$ cat src/rtl/video_timing_gen_if.sv
// Video timing bundle: the enable and pattern select go into the generator;
// sync, data enable, pixel data and frame marker come out.
interface video_timing_gen_if;
  logic       en;
  logic [1:0] pattern_sel;
  logic       vsync;
  logic       hsync;
  logic       de;
  logic [9:0] r_data;
  logic [9:0] g_data;
  logic [9:0] b_data;
  logic       frame_start;

  modport master (
    input  en, pattern_sel,
    output vsync, hsync, de, r_data, g_data, b_data, frame_start
  );

  modport slave (
    output en, pattern_sel,
    input  vsync, hsync, de, r_data, g_data, b_data, frame_start
  );
endinterface

$ cat src/rtl/video_timing_gen.sv
// Raster timing generator with test patterns: h/v counters, sync/active decode
// and a registered output stage that lags the counters by one clock.
module video_timing_gen #(
  parameter int HSW  = 2,
  parameter int HBP  = 1,
  parameter int HACT = 10,
  parameter int HFP  = 2,
  parameter int VSW  = 1,
  parameter int VBP  = 1,
  parameter int VACT = 4,
  parameter int VFP  = 1
) (
  input logic               clk,
  input logic               rst,
  video_timing_gen_if.master vid
);

  localparam int HTOT = HSW + HBP + HACT + HFP;
  localparam int VTOT = VSW + VBP + VACT + VFP;
  localparam int HCW  = (HTOT > 1) ? $clog2(HTOT) : 1;
  localparam int VCW  = (VTOT > 1) ? $clog2(VTOT) : 1;

  localparam logic [HCW-1:0] H_LAST     = HCW'(HTOT - 1);
  localparam logic [HCW-1:0] H_SYNC_END = HCW'(HSW);
  localparam logic [HCW-1:0] H_ACT_BEG  = HCW'(HSW + HBP);
  localparam logic [HCW-1:0] H_ACT_END  = HCW'(HSW + HBP + HACT);
  localparam logic [VCW-1:0] V_LAST     = VCW'(VTOT - 1);
  localparam logic [VCW-1:0] V_SYNC_END = VCW'(VSW);
  localparam logic [VCW-1:0] V_ACT_BEG  = VCW'(VSW + VBP);
  localparam logic [VCW-1:0] V_ACT_END  = VCW'(VSW + VBP + VACT);

  typedef enum logic [1:0] {
    PAT_RAMP    = 2'd0,
    PAT_CHECKER = 2'd1,
    PAT_COORD   = 2'd2,
    PAT_BLACK   = 2'd3
  } pattern_e;

  typedef struct packed {
    logic       vsync;
    logic       hsync;
    logic       de;
    logic       frame_start;
    logic [9:0] r;
    logic [9:0] g;
    logic [9:0] b;
  } pix_t;

  logic [HCW-1:0] h_cnt;
  logic [VCW-1:0] v_cnt;
  logic [9:0]     frame_cnt;
  pattern_e       pattern;
  pix_t           pix_next;
  pix_t           pix_q;
  logic [9:0]     x;
  logic [9:0]     y;
  logic           h_act;
  logic           v_act;

  // NOTE: every signal written here gets a default first, so no path leaves a
  // value unassigned and no latch is inferred.
  always_comb begin
    pix_next = '0;
    x        = 10'(h_cnt) - 10'(HSW + HBP);
    y        = 10'(v_cnt) - 10'(VSW + VBP);
    h_act    = (h_cnt >= H_ACT_BEG) && (h_cnt < H_ACT_END);
    v_act    = (v_cnt >= V_ACT_BEG) && (v_cnt < V_ACT_END);

    pix_next.hsync       = (h_cnt < H_SYNC_END);
    pix_next.vsync       = (v_cnt < V_SYNC_END);
    pix_next.de          = h_act && v_act;
    pix_next.frame_start = (h_cnt == '0) && (v_cnt == '0);

    if (pix_next.de) begin
      unique case (pattern)
        PAT_RAMP: begin
          pix_next.r = x;
          pix_next.g = x;
          pix_next.b = x;
        end
        PAT_CHECKER: begin
          pix_next.r = {10{x[0] ^ y[0]}};
          pix_next.g = {10{x[0] ^ y[0]}};
          pix_next.b = {10{x[0] ^ y[0]}};
        end
        PAT_COORD: begin
          pix_next.r = frame_cnt;
          pix_next.g = y;
          pix_next.b = x;
        end
        PAT_BLACK: begin
          pix_next.r = '0;
          pix_next.g = '0;
          pix_next.b = '0;
        end
        default: ;
      endcase
    end
  end

  // NOTE: sequential state uses non-blocking assignments so every register
  // samples the pre-edge values, which is what gives the fixed one-clock lag.
  always_ff @(posedge clk) begin
    if (rst) begin
      h_cnt     <= '0;
      v_cnt     <= '0;
      frame_cnt <= '0;
      pattern   <= PAT_RAMP;
      pix_q     <= '0;
    end else if (vid.en) begin
      pix_q <= pix_next;
      // Pattern changes only at the frame origin so a frame is never mixed.
      if (h_cnt == '0 && v_cnt == '0) begin
        pattern <= pattern_e'(vid.pattern_sel);
      end
      if (h_cnt == H_LAST) begin
        h_cnt <= '0;
        if (v_cnt == V_LAST) begin
          v_cnt     <= '0;
          frame_cnt <= frame_cnt + 10'd1;
        end else begin
          v_cnt <= v_cnt + VCW'(1);
        end
      end else begin
        h_cnt <= h_cnt + HCW'(1);
      end
    end else begin
      pix_q <= '0;
    end
  end

  assign vid.vsync       = pix_q.vsync;
  assign vid.hsync       = pix_q.hsync;
  assign vid.de          = pix_q.de;
  assign vid.frame_start = pix_q.frame_start;
  assign vid.r_data      = pix_q.r;
  assign vid.g_data      = pix_q.g;
  assign vid.b_data      = pix_q.b;

endmodule

$ cat src/flat_wrapper.sv
// flat-port wrapper written by rule: the top's interface ports become plain ports
module video_timing_gen_flat 
#(
  parameter int HSW  = 2,
  parameter int HBP  = 1,
  parameter int HACT = 10,
  parameter int HFP  = 2,
  parameter int VSW  = 1,
  parameter int VBP  = 1,
  parameter int VACT = 4,
  parameter int VFP  = 1
)
  (clk, rst, vid_en, vid_pattern_sel, vid_vsync, vid_hsync, vid_de, vid_r_data, vid_g_data, vid_b_data, vid_frame_start);
  video_timing_gen_if vid_i ();
  input logic clk;
  input logic rst;
  input wire logic [$bits(vid_i.en)-1:0] vid_en;
  input wire logic [$bits(vid_i.pattern_sel)-1:0] vid_pattern_sel;
  output wire logic [$bits(vid_i.vsync)-1:0] vid_vsync;
  output wire logic [$bits(vid_i.hsync)-1:0] vid_hsync;
  output wire logic [$bits(vid_i.de)-1:0] vid_de;
  output wire logic [$bits(vid_i.r_data)-1:0] vid_r_data;
  output wire logic [$bits(vid_i.g_data)-1:0] vid_g_data;
  output wire logic [$bits(vid_i.b_data)-1:0] vid_b_data;
  output wire logic [$bits(vid_i.frame_start)-1:0] vid_frame_start;
  assign vid_i.en = vid_en;
  assign vid_i.pattern_sel = vid_pattern_sel;
  assign vid_vsync = vid_i.vsync;
  assign vid_hsync = vid_i.hsync;
  assign vid_de = vid_i.de;
  assign vid_r_data = vid_i.r_data;
  assign vid_g_data = vid_i.g_data;
  assign vid_b_data = vid_i.b_data;
  assign vid_frame_start = vid_i.frame_start;
  video_timing_gen #(.HSW(HSW), .HBP(HBP), .HACT(HACT), .HFP(HFP), .VSW(VSW), .VBP(VBP), .VACT(VACT), .VFP(VFP)) u_core (.clk(clk), .rst(rst), .vid(vid_i));
endmodule
$ cat config.mk
export PLATFORM = asap7
export DESIGN_NAME = video_timing_gen_flat
export DESIGN_NICKNAME = d
export VERILOG_FILES = /design/src/rtl/video_timing_gen_if.sv /design/src/rtl/video_timing_gen.sv /design/src/flat_wrapper.sv
export SDC_FILE = /design/constraint.sdc
export NUM_CORES = 1
export LEC_CHECK = 0
export ABC_AREA = 1
export BUFFER_PORTS_ARGS = -buffer_cell BUFx2_ASAP7_75t_R
export CAP_MARGIN = 5
export CORE_AREA = 2 2 13.4 13.6
export CORNER = TC
export DETAILED_ROUTE_END_ITERATION = 12
export DIE_AREA = 0 0 15.4 15.6
export SLEW_MARGIN = 10
export SYNTH_ARGS = -nofsm -noshare
export SYNTH_HDL_FRONTEND = slang
export SYNTH_SLANG_ARGS = --single-unit
$ cat constraint.sdc
# times in ps, capacitances in fF
create_clock -name clk -period 280 [get_ports clk]
set_input_delay 42 -clock clk [delete_from_list [all_inputs] [get_ports clk]]
set_output_delay 42 -clock clk [all_outputs]
set_load 1 [all_outputs]
==> impl_metrics.ini, run 1 <==
[sta]
maxSlewHeadroom = 0.6813
fin_skew_ps = 3.935
tns_ps = 0
finalWorstSetupSlack_ps = 17.65
rsz0062_at_grt = no
min_period_ps = 262.4
clock.fmax_mhz = 3812
slew_violations = 0
setup_viol = 0
tightest_slew_ps = 102.0
hold_viol_final = 0
period_share = 0.9370

[global_routing]
grt_max_degree = 20
grt_overflow = 0
grt_first_pass_wirelength_um = 880
grt_pass1_vias = 1854
track_usage = 0.02749

[route]
drtIter0Drc = 25
drcViolationCount = 0
routed_wl_um = 530
via_per_inst = 5.068
drtPass1Iterations = 2
num_vias = 2012
drtAntennaViolNets = 0
wire_per_inst_um = 1.335

[final_layout]
final_core_util = 0.2960
drive_gt1_frac = 0.3227
nets = 317
area_growth_pct = 16.67
antenna_cells = 0
finalNonFillerCells = 397
final_common_cell = INVx1
layout_common_cells = INVx1, DFFHQNx1, BUFx2

[clocking]
cts.sinks = 43
hold_buffers = 0
cts_tree = done
cts_root_buf = BUFx4
clockBufferDepth = 2
cts_resized = 0
postCtsSetupBuffers = 0
clk_latency_ps = 57
cts_buffers = 5
clk_pin_slew_ps = 24
cts_max_level = 2

[worst_setup_path]
cp.arrival_ps = 314
reg2reg_depth = 7
start_kind = flop
cp_max_fo = 8
setup.worst_path.end = u_core.vid.b_data[2]
r2r_start = u_core.h_cnt[0]
reg2reg_to = u_core.vid.b_data[2]
worstSetupStartpoint = u_core.h_cnt[0]
critPathKind = reg -> reg
end_kind = flop
required_ps = 331
reg2reg_setup_slack_ps = 18

[synthesis]
synthArstFlopShare = 0
synthCells = 274
synth_nets = 279
ys.flop_type = DFFHQNx1
yosys_warnings = 1
avgSynthCellArea_um2 = 0.1191
synth_seq_cells = 43
synth_cell_type_count = 24
synth.cell_area_um2 = 32.63
ys_seq_area_frac = 0.3843

[floorplanning]
design.portCount = 39
fp.dieArea_um2 = 240.2
core_um2 = 128.6
start_util = 0.2537
dieWidth_um = 15.40
num_rows = 42
die_h_um = 15.60

[power_and_ir_drop]
power_leakage_nw = 34.07
ir_drop_uv = 3212
power_density_nw_per_um2 = 9366

[flow_run]
cap_violations = 0

[placement]
dp_hpwl_um = 447.4
pre_cts_ws_ps = 17.36
io_buffers = 38
placed_cells = 388
gp_congestion = 0.5381

[worst_hold_path]
hp-class = in -> reg

[run_status]
status = completed
-- sequential cells by signal, indices dropped and copies added (netlist names) --
name	cells
u_core.h_cnt	4
u_core.vid.g_data	5
u_core.frame_cnt	10
u_core.vid.hsync	1
u_core.vid.vsync	1
u_core.v_cnt	3
u_core.vid.de	1
u_core.vid.frame_start	1
u_core.pattern	2
u_core.vid.b_data	5
u_core.vid.r_data	10
-- metal layers --
layer | global-route usage | vias to the layer above | wire [um]
M3 | 0.05055 | 81 | 236
M2 | 0.06249 | 1008 | 236
M7 | 0 | - | 0
M6 | 0 | 0 | 0
M1 | - | 905 | -
M4 | 0.009314 | 18 | 33
M5 | 0.01210 | 0 | 23
-- final cells by class --
cell class,count,area (um^2)
Clock buffer,7,0.8311
Clock inverter,1,0.07290
Fill cell,595,90.53
Inverter,58,2.610
Multi-Input combinational cell,154,15.70
Sequential cell,43,12.54
Timing Repair Buffer,50,3.864
Tap cell,84,2.449
-- worst min-delay path by stage --
stage / startpoint / to / slack, ps / cells after the start
2_1_floorplan: vid_en / u_core.vid.hsync / 45 / 1
3_3_place_gp: u_core.frame_cnt[0] / u_core.frame_cnt[0] / 58 / 1
3_5_place_dp: u_core.frame_cnt[0] / u_core.frame_cnt[0] / 59 / 1
4_1_cts: vid_pattern_sel[1] / u_core.pattern[1] / 0.3 / 3
5_1_grt: vid_pattern_sel[0] / u_core.pattern[0] / 0.2 / 3
6_report: vid_pattern_sel[0] / u_core.pattern[0] / 2 / 3
-- critical path, cell delays in order (launching register included) --
cell      delay (ps)
DFFHQNx1          62
BUFx3             33
XOR2x2            37
NOR2x1            25
BUFx3             32
INVx1             25
OA21x2            31
NOR2x2            11
-- where the power goes --
part | switching, mW | total, mW | internal, mW
combinational | 0.0344 | 0.0572 | 0.0228
sequential | 0.00197 | 0.186 | 0.184
clock | 0.0585 | 0.114 | 0.0552
-- Yosys cell counts (2+ instances only) --
cell type | instances | area (um^2)
XOR2x2 | 3 | 0.4811
OAI21x1 | 9 | 1.050
AO21x1 | 20 | 1.750
NOR2x1 | 35 | 3.062
AND3x1 | 13 | 1.137
INVx2 | 3 | 0.1750
DFFHQNx1 | 43 | 12.54
BUFx6f | 2 | 0.2916
OR3x1 | 2 | 0.1750
NOR2x2 | 9 | 1.312
NAND2x2 | 4 | 0.5832
NAND2x1 | 12 | 1.050
INVx1 | 54 | 2.362
OA21x2 | 9 | 0.9185
OA211x2 | 3 | 0.3499
BUFx2 | 14 | 1.021
AOI21x1 | 23 | 2.683
AND2x2 | 10 | 0.8748
-- through the flow --
step / hold WS (ps) / cell area, um^2 / power, mW
floorplan: 44.56 / 32.63 / 0.2440
global placement: 58.41 / 37.09 / 0.2509
detailed placement: 59.19 / 37.09 / 0.2509
CTS: 0.3089 / 38.00 / 0.3598
global route: 0.2038 / 38.07 / 0.3684
finish: 2.341 / 38.07 / 0.3565
-- cells by family (layout without fill, tap and decap cells) --
| family | after synthesis | in the layout | share of synthesized area |
|---|---|---|---|
| flops | 43 | 43 | 0.3843 |
| buf+inv | 77 | 116 | 0.1345 |
| compound gates | 64 | 64 | 0.2069 |
| xor+xnor | 3 | 3 | 0.01475 |
| simple gates | 87 | 87 | 0.2596 |
No activity file was read; power rests on OpenSTA's default activity.
==> run 2: changes to the inputs <==
--- a/config.mk
+++ b/config.mk
@@ -8,10 +8,10 @@
 export ABC_AREA = 1
 export BUFFER_PORTS_ARGS = -buffer_cell BUFx2_ASAP7_75t_R
 export CAP_MARGIN = 5
-export CORE_AREA = 2 2 13.4 13.6
+export CORE_AREA = 2 2 18 10.3
 export CORNER = TC
 export DETAILED_ROUTE_END_ITERATION = 12
-export DIE_AREA = 0 0 15.4 15.6
+export DIE_AREA = 0 0 20 12.3
 export SLEW_MARGIN = 10
 export SYNTH_ARGS = -nofsm -noshare
 export SYNTH_HDL_FRONTEND = slang
==> run 2 against run 1 <==
  * Cell count fell by 5.5%
  * Global-route usage rose by 0.41 points
  * First-iteration DRC count rose by 96%
  * Clock skew fell by 0.95 ps
  * Non-clock buffer count rose by 2
  * Worst hold slack got worse by 1.1 ps
  * Register-to-register slack improved by 4 ps
  * Die area rose by 2.4%
==> impl_metrics.ini, run 2 (same netlist as run 1, synthesis figures left out) <==
[worst_setup_path]
reg2reg_to = u_core.frame_cnt[6]
crit_path_frequent_cell = NOR2x1
cp_max_fo = 9
required_ps = 325
end_kind = flop
worstSetupStartpoint = u_core.h_cnt[2]
critPathKind = reg -> reg
critPathBufInv = 2
path_cells = NOR2x1 -> NAND2x2 -> INVx2 -> NAND2x1 -> NOR2x1 -> BUFx3 -> OAI21x1 -> AOI21x1
slowest_delay_ps = 59
cp.arrival_ps = 303
reg2reg_setup_slack_ps = 22
crit_family = simple AND/OR/NAND/NOR gates
start_kind = flop
r2r_start = u_core.h_cnt[2]
reg2reg_depth = 8
critical-path-slowest-cell = DFFHQNx1

[sta]
setup_viol = 0
slew_violations = 0
tightest_slew_ps = 81.13
min_period_ps = 257.9
maxSlewHeadroom = 0.7465
fin_skew_ps = 2.987
hold_viol_final = 0
rsz0062_at_grt = no
finalWorstSetupSlack_ps = 22.13
period_share = 0.9210
clock.fmax_mhz = 3878
tns_ps = 0

[clocking]
cts.sinks = 43
cts_buffers = 5
clk_pin_slew_ps = 24
cts_max_level = 2
cts_root_buf = BUFx4
clockBufferDepth = 2
cts_resized = 0
cts_tree = done
clk_latency_ps = 58
postCtsSetupBuffers = 0

[worst_hold_path]
whs_endpoint = u_core.pattern[1]
hp-class = in -> reg
hp-start = vid_pattern_sel[1]
min_delay_path_depth = 3

[final_layout]
area_growth_pct = 15.24
drive_gt1_frac = 0.3270
final_core_util = 0.2914
nets = 319
final_common_cell = INVx1
layout_common_cells = INVx1, DFFHQNx1, BUFx2
finalNonFillerCells = 375
antenna_cells = 0

[global_routing]
grt_pass1_vias = 1902
track_usage = 0.03155
grt_max_degree = 16
grt_overflow = 0
grt_first_pass_wirelength_um = 991

[floorplanning]
die_h_um = 12.30
dieWidth_um = 20
start_util = 0.2529
num_rows = 30
fp.dieArea_um2 = 246.0
core_um2 = 129.0
design.portCount = 39

[placement]
gp_congestion = 0.5377
dp_hpwl_um = 523.2
placed_cells = 366
io_buffers = 38
pre_cts_ws_ps = 19.68

[route]
via_per_inst = 5.688
drcViolationCount = 0
drtAntennaViolNets = 0
wire_per_inst_um = 1.659
routed_wl_um = 622
drtPass1Iterations = 3
num_vias = 2133
drtIter0Drc = 49

[run_status]
status = completed

[power_and_ir_drop]
power_leakage_nw = 34.69
ir_drop_uv = 2866
finalPower_mw = 0.3583
power_density_nw_per_um2 = 9528

[flow_run]
cap_violations = 0
-- run 2: cell count changes in the layout (fill, tap and decap cells not counted) --
cell / before / now
BUFx6f: 1 / 2
BUFx3: 10 / 11
-- run 2: final cells by class --
class	instances	area, um^2
inverter	58	2.610
clock buffer	7	0.8311
clock inverter	1	0.07290
sequential	43	12.54
tap	60	1.750
timing repair buffer	52	4.097
multi-input combinational	154	15.70
fill	589	91.43
-- run 2: how the worst max path moves through the flow --
stage                      endpoint  slack [ps]  depth (start not counted)
6_report        u_core.frame_cnt[6]          22                          8
5_1_grt         u_core.frame_cnt[9]           8                          8
4_1_cts         u_core.frame_cnt[6]          21                          8
3_5_place_dp    u_core.frame_cnt[6]          20                          8
3_3_place_gp    u_core.frame_cnt[5]          23                          8
2_1_floorplan  u_core.vid.b_data[8]          24                          7
-- run 2: through the flow --
stage / hold slack (ps) / instance area, um^2
after floorplan: 44.56 / 32.63
after global placement: 57.62 / 36.63
after detailed placement: 58.57 / 36.63
after CTS: 0.5523 / 37.60
after global routing: 0.1642 / 37.60
final: 1.211 / 37.60
-- run 2: worst min-delay path, cell delays in order --
cell and delay (ps):
BUFx2 15, INVx1 8, AOI21x1 9
-- run 2: where the power goes --
group	internal (mW)	switching, mW	total (mW)	leakage, nW
registers	0.184	0.00187	0.185	9.46
clock network	0.0553	0.0597	0.115	1.12
logic	0.0227	0.0351	0.0578	24.1
total	0.262	0.0967	0.358	34.7
-- run 2: timing repair --
item / CTS / global route
hold buffers: 1 / 0
setup endpoints to repair: 0 / 0
endpoints found under the hold margin: 1 / 0
-- run 2: routing by layer --
layer | track usage | wire [um] | vias to the layer above
M1 | - | - | 909
M7 | 0 | 0 | -
M6 | 0 | 0 | 0
M5 | 0.005819 | 12 | 0
M3 | 0.04299 | 205 | 122
M2 | 0.08664 | 324 | 1088
M4 | 0.01992 | 80 | 14
==> run 3: changes to the inputs <==
--- a/config.mk
+++ b/config.mk
@@ -5,13 +5,16 @@
 export SDC_FILE = /design/constraint.sdc
 export NUM_CORES = 1
 export LEC_CHECK = 0
-export ABC_AREA = 1
 export BUFFER_PORTS_ARGS = -buffer_cell BUFx2_ASAP7_75t_R
 export CAP_MARGIN = 5
-export CORE_AREA = 2 2 18 10.3
+export CELL_PAD_IN_SITES_DETAIL_PLACEMENT = 1
+export CELL_PAD_IN_SITES_GLOBAL_PLACEMENT = 1
+export CORE_AREA = 2 2 17.4 10
 export CORNER = TC
 export DETAILED_ROUTE_END_ITERATION = 12
-export DIE_AREA = 0 0 20 12.3
+export DIE_AREA = 0 0 19.4 12
+export PLACE_DENSITY_LB_ADDON = 0.1
+export SKIP_CTS_REPAIR_TIMING = 1
 export SLEW_MARGIN = 10
 export SYNTH_ARGS = -nofsm -noshare
 export SYNTH_HDL_FRONTEND = slang
==> run 3 against run 2 <==
  * Sequential share of layout area is 1.7 points higher
  * Non-clock buffer count increased by 11
  * Sequential power about the same
  * Synthesized area decreased by 7.6%
  * Cell area fell by 4.9%
  * Critical endpoint is now u_core.frame_cnt[5]
  * Highest routed layer unchanged
==> impl_metrics.ini, run 3 <==
[run_status]
status = completed

[synthesis]
yosys.area.top_type = DFFHQNx1
synth_cell_type_count = 27
synth_nets = 251
synth.cell_area_um2 = 30.14
synthArstFlopShare = 0
synth_most_common_cell = DFFHQNx1
avgSynthCellArea_um2 = 0.1225
synth_common_cells = DFFHQNx1, INVx1, AND2x2
synth_seq_cells = 43
synth_top_area_frac = 0.4161
ys.flop_type = DFFHQNx1
synthTopCellsByArea = DFFHQNx1, AND2x2, INVx1
ys_seq_area_frac = 0.4161
synthCells = 246
yosys_warnings = 1

[sta]
period_share = 0.9720
slew_violations = 0
maxSlewHeadroom = 0.7264
finalWorstSetupSlack_ps = 7.849
hold_slack_ps = 13.54
hold_viol_final = 0
setup_viol = 0
clock.fmax_mhz = 3674
tightest_slew_ps = 87.55
rsz0062_at_grt = no
fin_skew_ps = 3.471
min_period_ps = 272.2

[final_layout]
final_core_util = 0.2978
layout_common_cells = DFFHQNx1, INVx1, BUFx2
final_common_cell = DFFHQNx1
nets = 296
drive_gt1_frac = 0.4418
area_growth_pct = 18.67
antenna_cells = 0

[worst_setup_path]
crit_path_frequent_cell = OR5x1
start_kind = flop
crit_family = simple AND/OR/NAND/NOR gates
required_ps = 328
slowest_delay_ps = 62
critPathBufInv = 0
critical-path-slowest-cell = OR5x1
cp.arrival_ps = 320
critPathKind = reg -> reg
path_cells = OR3x2 -> OR5x1 -> OR5x1 -> XOR2x2 -> AND2x4
cp_max_fo = 5
end_kind = flop

[clocking]
cts_root_buf = BUFx4
cts_tree = done
cts_max_level = 2
cts.sinks = 43
cts_buffers = 5
clk_latency_ps = 58
clk_pin_slew_ps = 27
clockBufferDepth = 2

[placement]
gp_congestion = 0.5199
dp_hpwl_um = 556.9
io_buffers = 38
pre_cts_ws_ps = 8.775

[power_and_ir_drop]
power_leakage_nw = 36.71
power_density_nw_per_um2 = 9789
ir_drop_uv = 1976

[global_routing]
grt_max_degree = 22
grt_overflow = 0
grt_pass1_vias = 1892
track_usage = 0.03559
grt_first_pass_wirelength_mm = 1.048

[floorplanning]
dieWidth_um = 19.40
core_um2 = 120.1
num_rows = 29
die_h_um = 12
fp.dieArea_um2 = 232.8
design.portCount = 39
start_util = 0.2510

[route]
drcViolationCount = 0
drtAntennaViolNets = 0
drtIter0Drc = 25
num_vias = 2046
via_per_inst = 5.846
drtPass1Iterations = 2
routed_wl_um = 691
wire_per_inst_um = 1.974

[worst_hold_path]
hp-class = in -> reg

[flow_run]
cap_violations = 0
==> run 3: path summary, 6_finish.rpt <==
kind	start	endpoint	slack, ps	depth (start not counted)
setup / recovery	u_core.h_cnt[1]	u_core.frame_cnt[5]	8	5
hold / removal	vid_pattern_sel[0]	u_core.pattern[0]	14	2
setup reg to reg	u_core.h_cnt[1]	u_core.frame_cnt[5]	8	5
hold reg to reg	u_core.frame_cnt[9]	u_core.vid.r_data[9]	73	2
==> run 3: layout make-up <==
| class | instances | area, um^2 |
|---|---|---|
| Clock buffer | 6 | 0.7144 |
| Inverter | 39 | 1.706 |
| Tap cell | 58 | 1.691 |
| Timing Repair Buffer | 63 | 5.001 |
| Clock inverter | 2 | 0.1750 |
| Sequential cell | 43 | 12.54 |
| Fill cell | 663 | 84.32 |
| Multi-Input combinational cell | 139 | 13.94 |
==> run 3: per-stage QoR <==
stage / cells / power (mW) / setup TNS (ps) / area (um^2)
6_report: 350 / 0.3501 / 0 / 35.76
3_5_place_dp: 341 / 0.2428 / 0 / 34.80
4_1_cts: 349 / 0.3541 / 0 / 35.69
3_3_place_gp: 341 / 0.2428 / 0 / 34.80
5_1_grt: 350 / 0.3616 / 0 / 35.76
2_1_floorplan: 246 / 0.2342 / -56.33 / 30.17
==> run 3: worst reg2reg max path: cells and delay by family, from the launching register on <==
| kind | cells | stage delay, ps |
|---|---|---|
| and+or+nand+nor | 4 | 169 |
| DFF | 1 | 58 |
| xor gates and xnor gates | 1 | 37 |
==> run 3: routing by layer <==
metal  global-route usage  up-vias  wire length [um]
M3                0.04749       96               231
M5                0.01080        0                19
M2                 0.1024     1057               385
M1                      -      871                 -
M4                0.01539       22                55
M7                      0        -                 0
M6                      0        0                 0
==> run 3: where the power goes <==
| group | switching (mW) | internal [mW] |
|---|---|---|
| Combinational | 0.0250 | 0.0240 |
| Sequential | 0.00283 | 0.183 |
| Clock | 0.0641 | 0.0511 |
| Total | 0.0919 | 0.258 |
==> run 3: cell families (layout without fill, tap and decap cells) <==
kind of cell,after synthesis,after routing,share of synthesized area
xor gates and xnor gates,9,9,0.04790
buffers and inverters,64,110,0.1214
DFF,43,43,0.4161
AOI/OAI and AO/OA,51,51,0.1756
and+or+nand+nor,79,79,0.2390
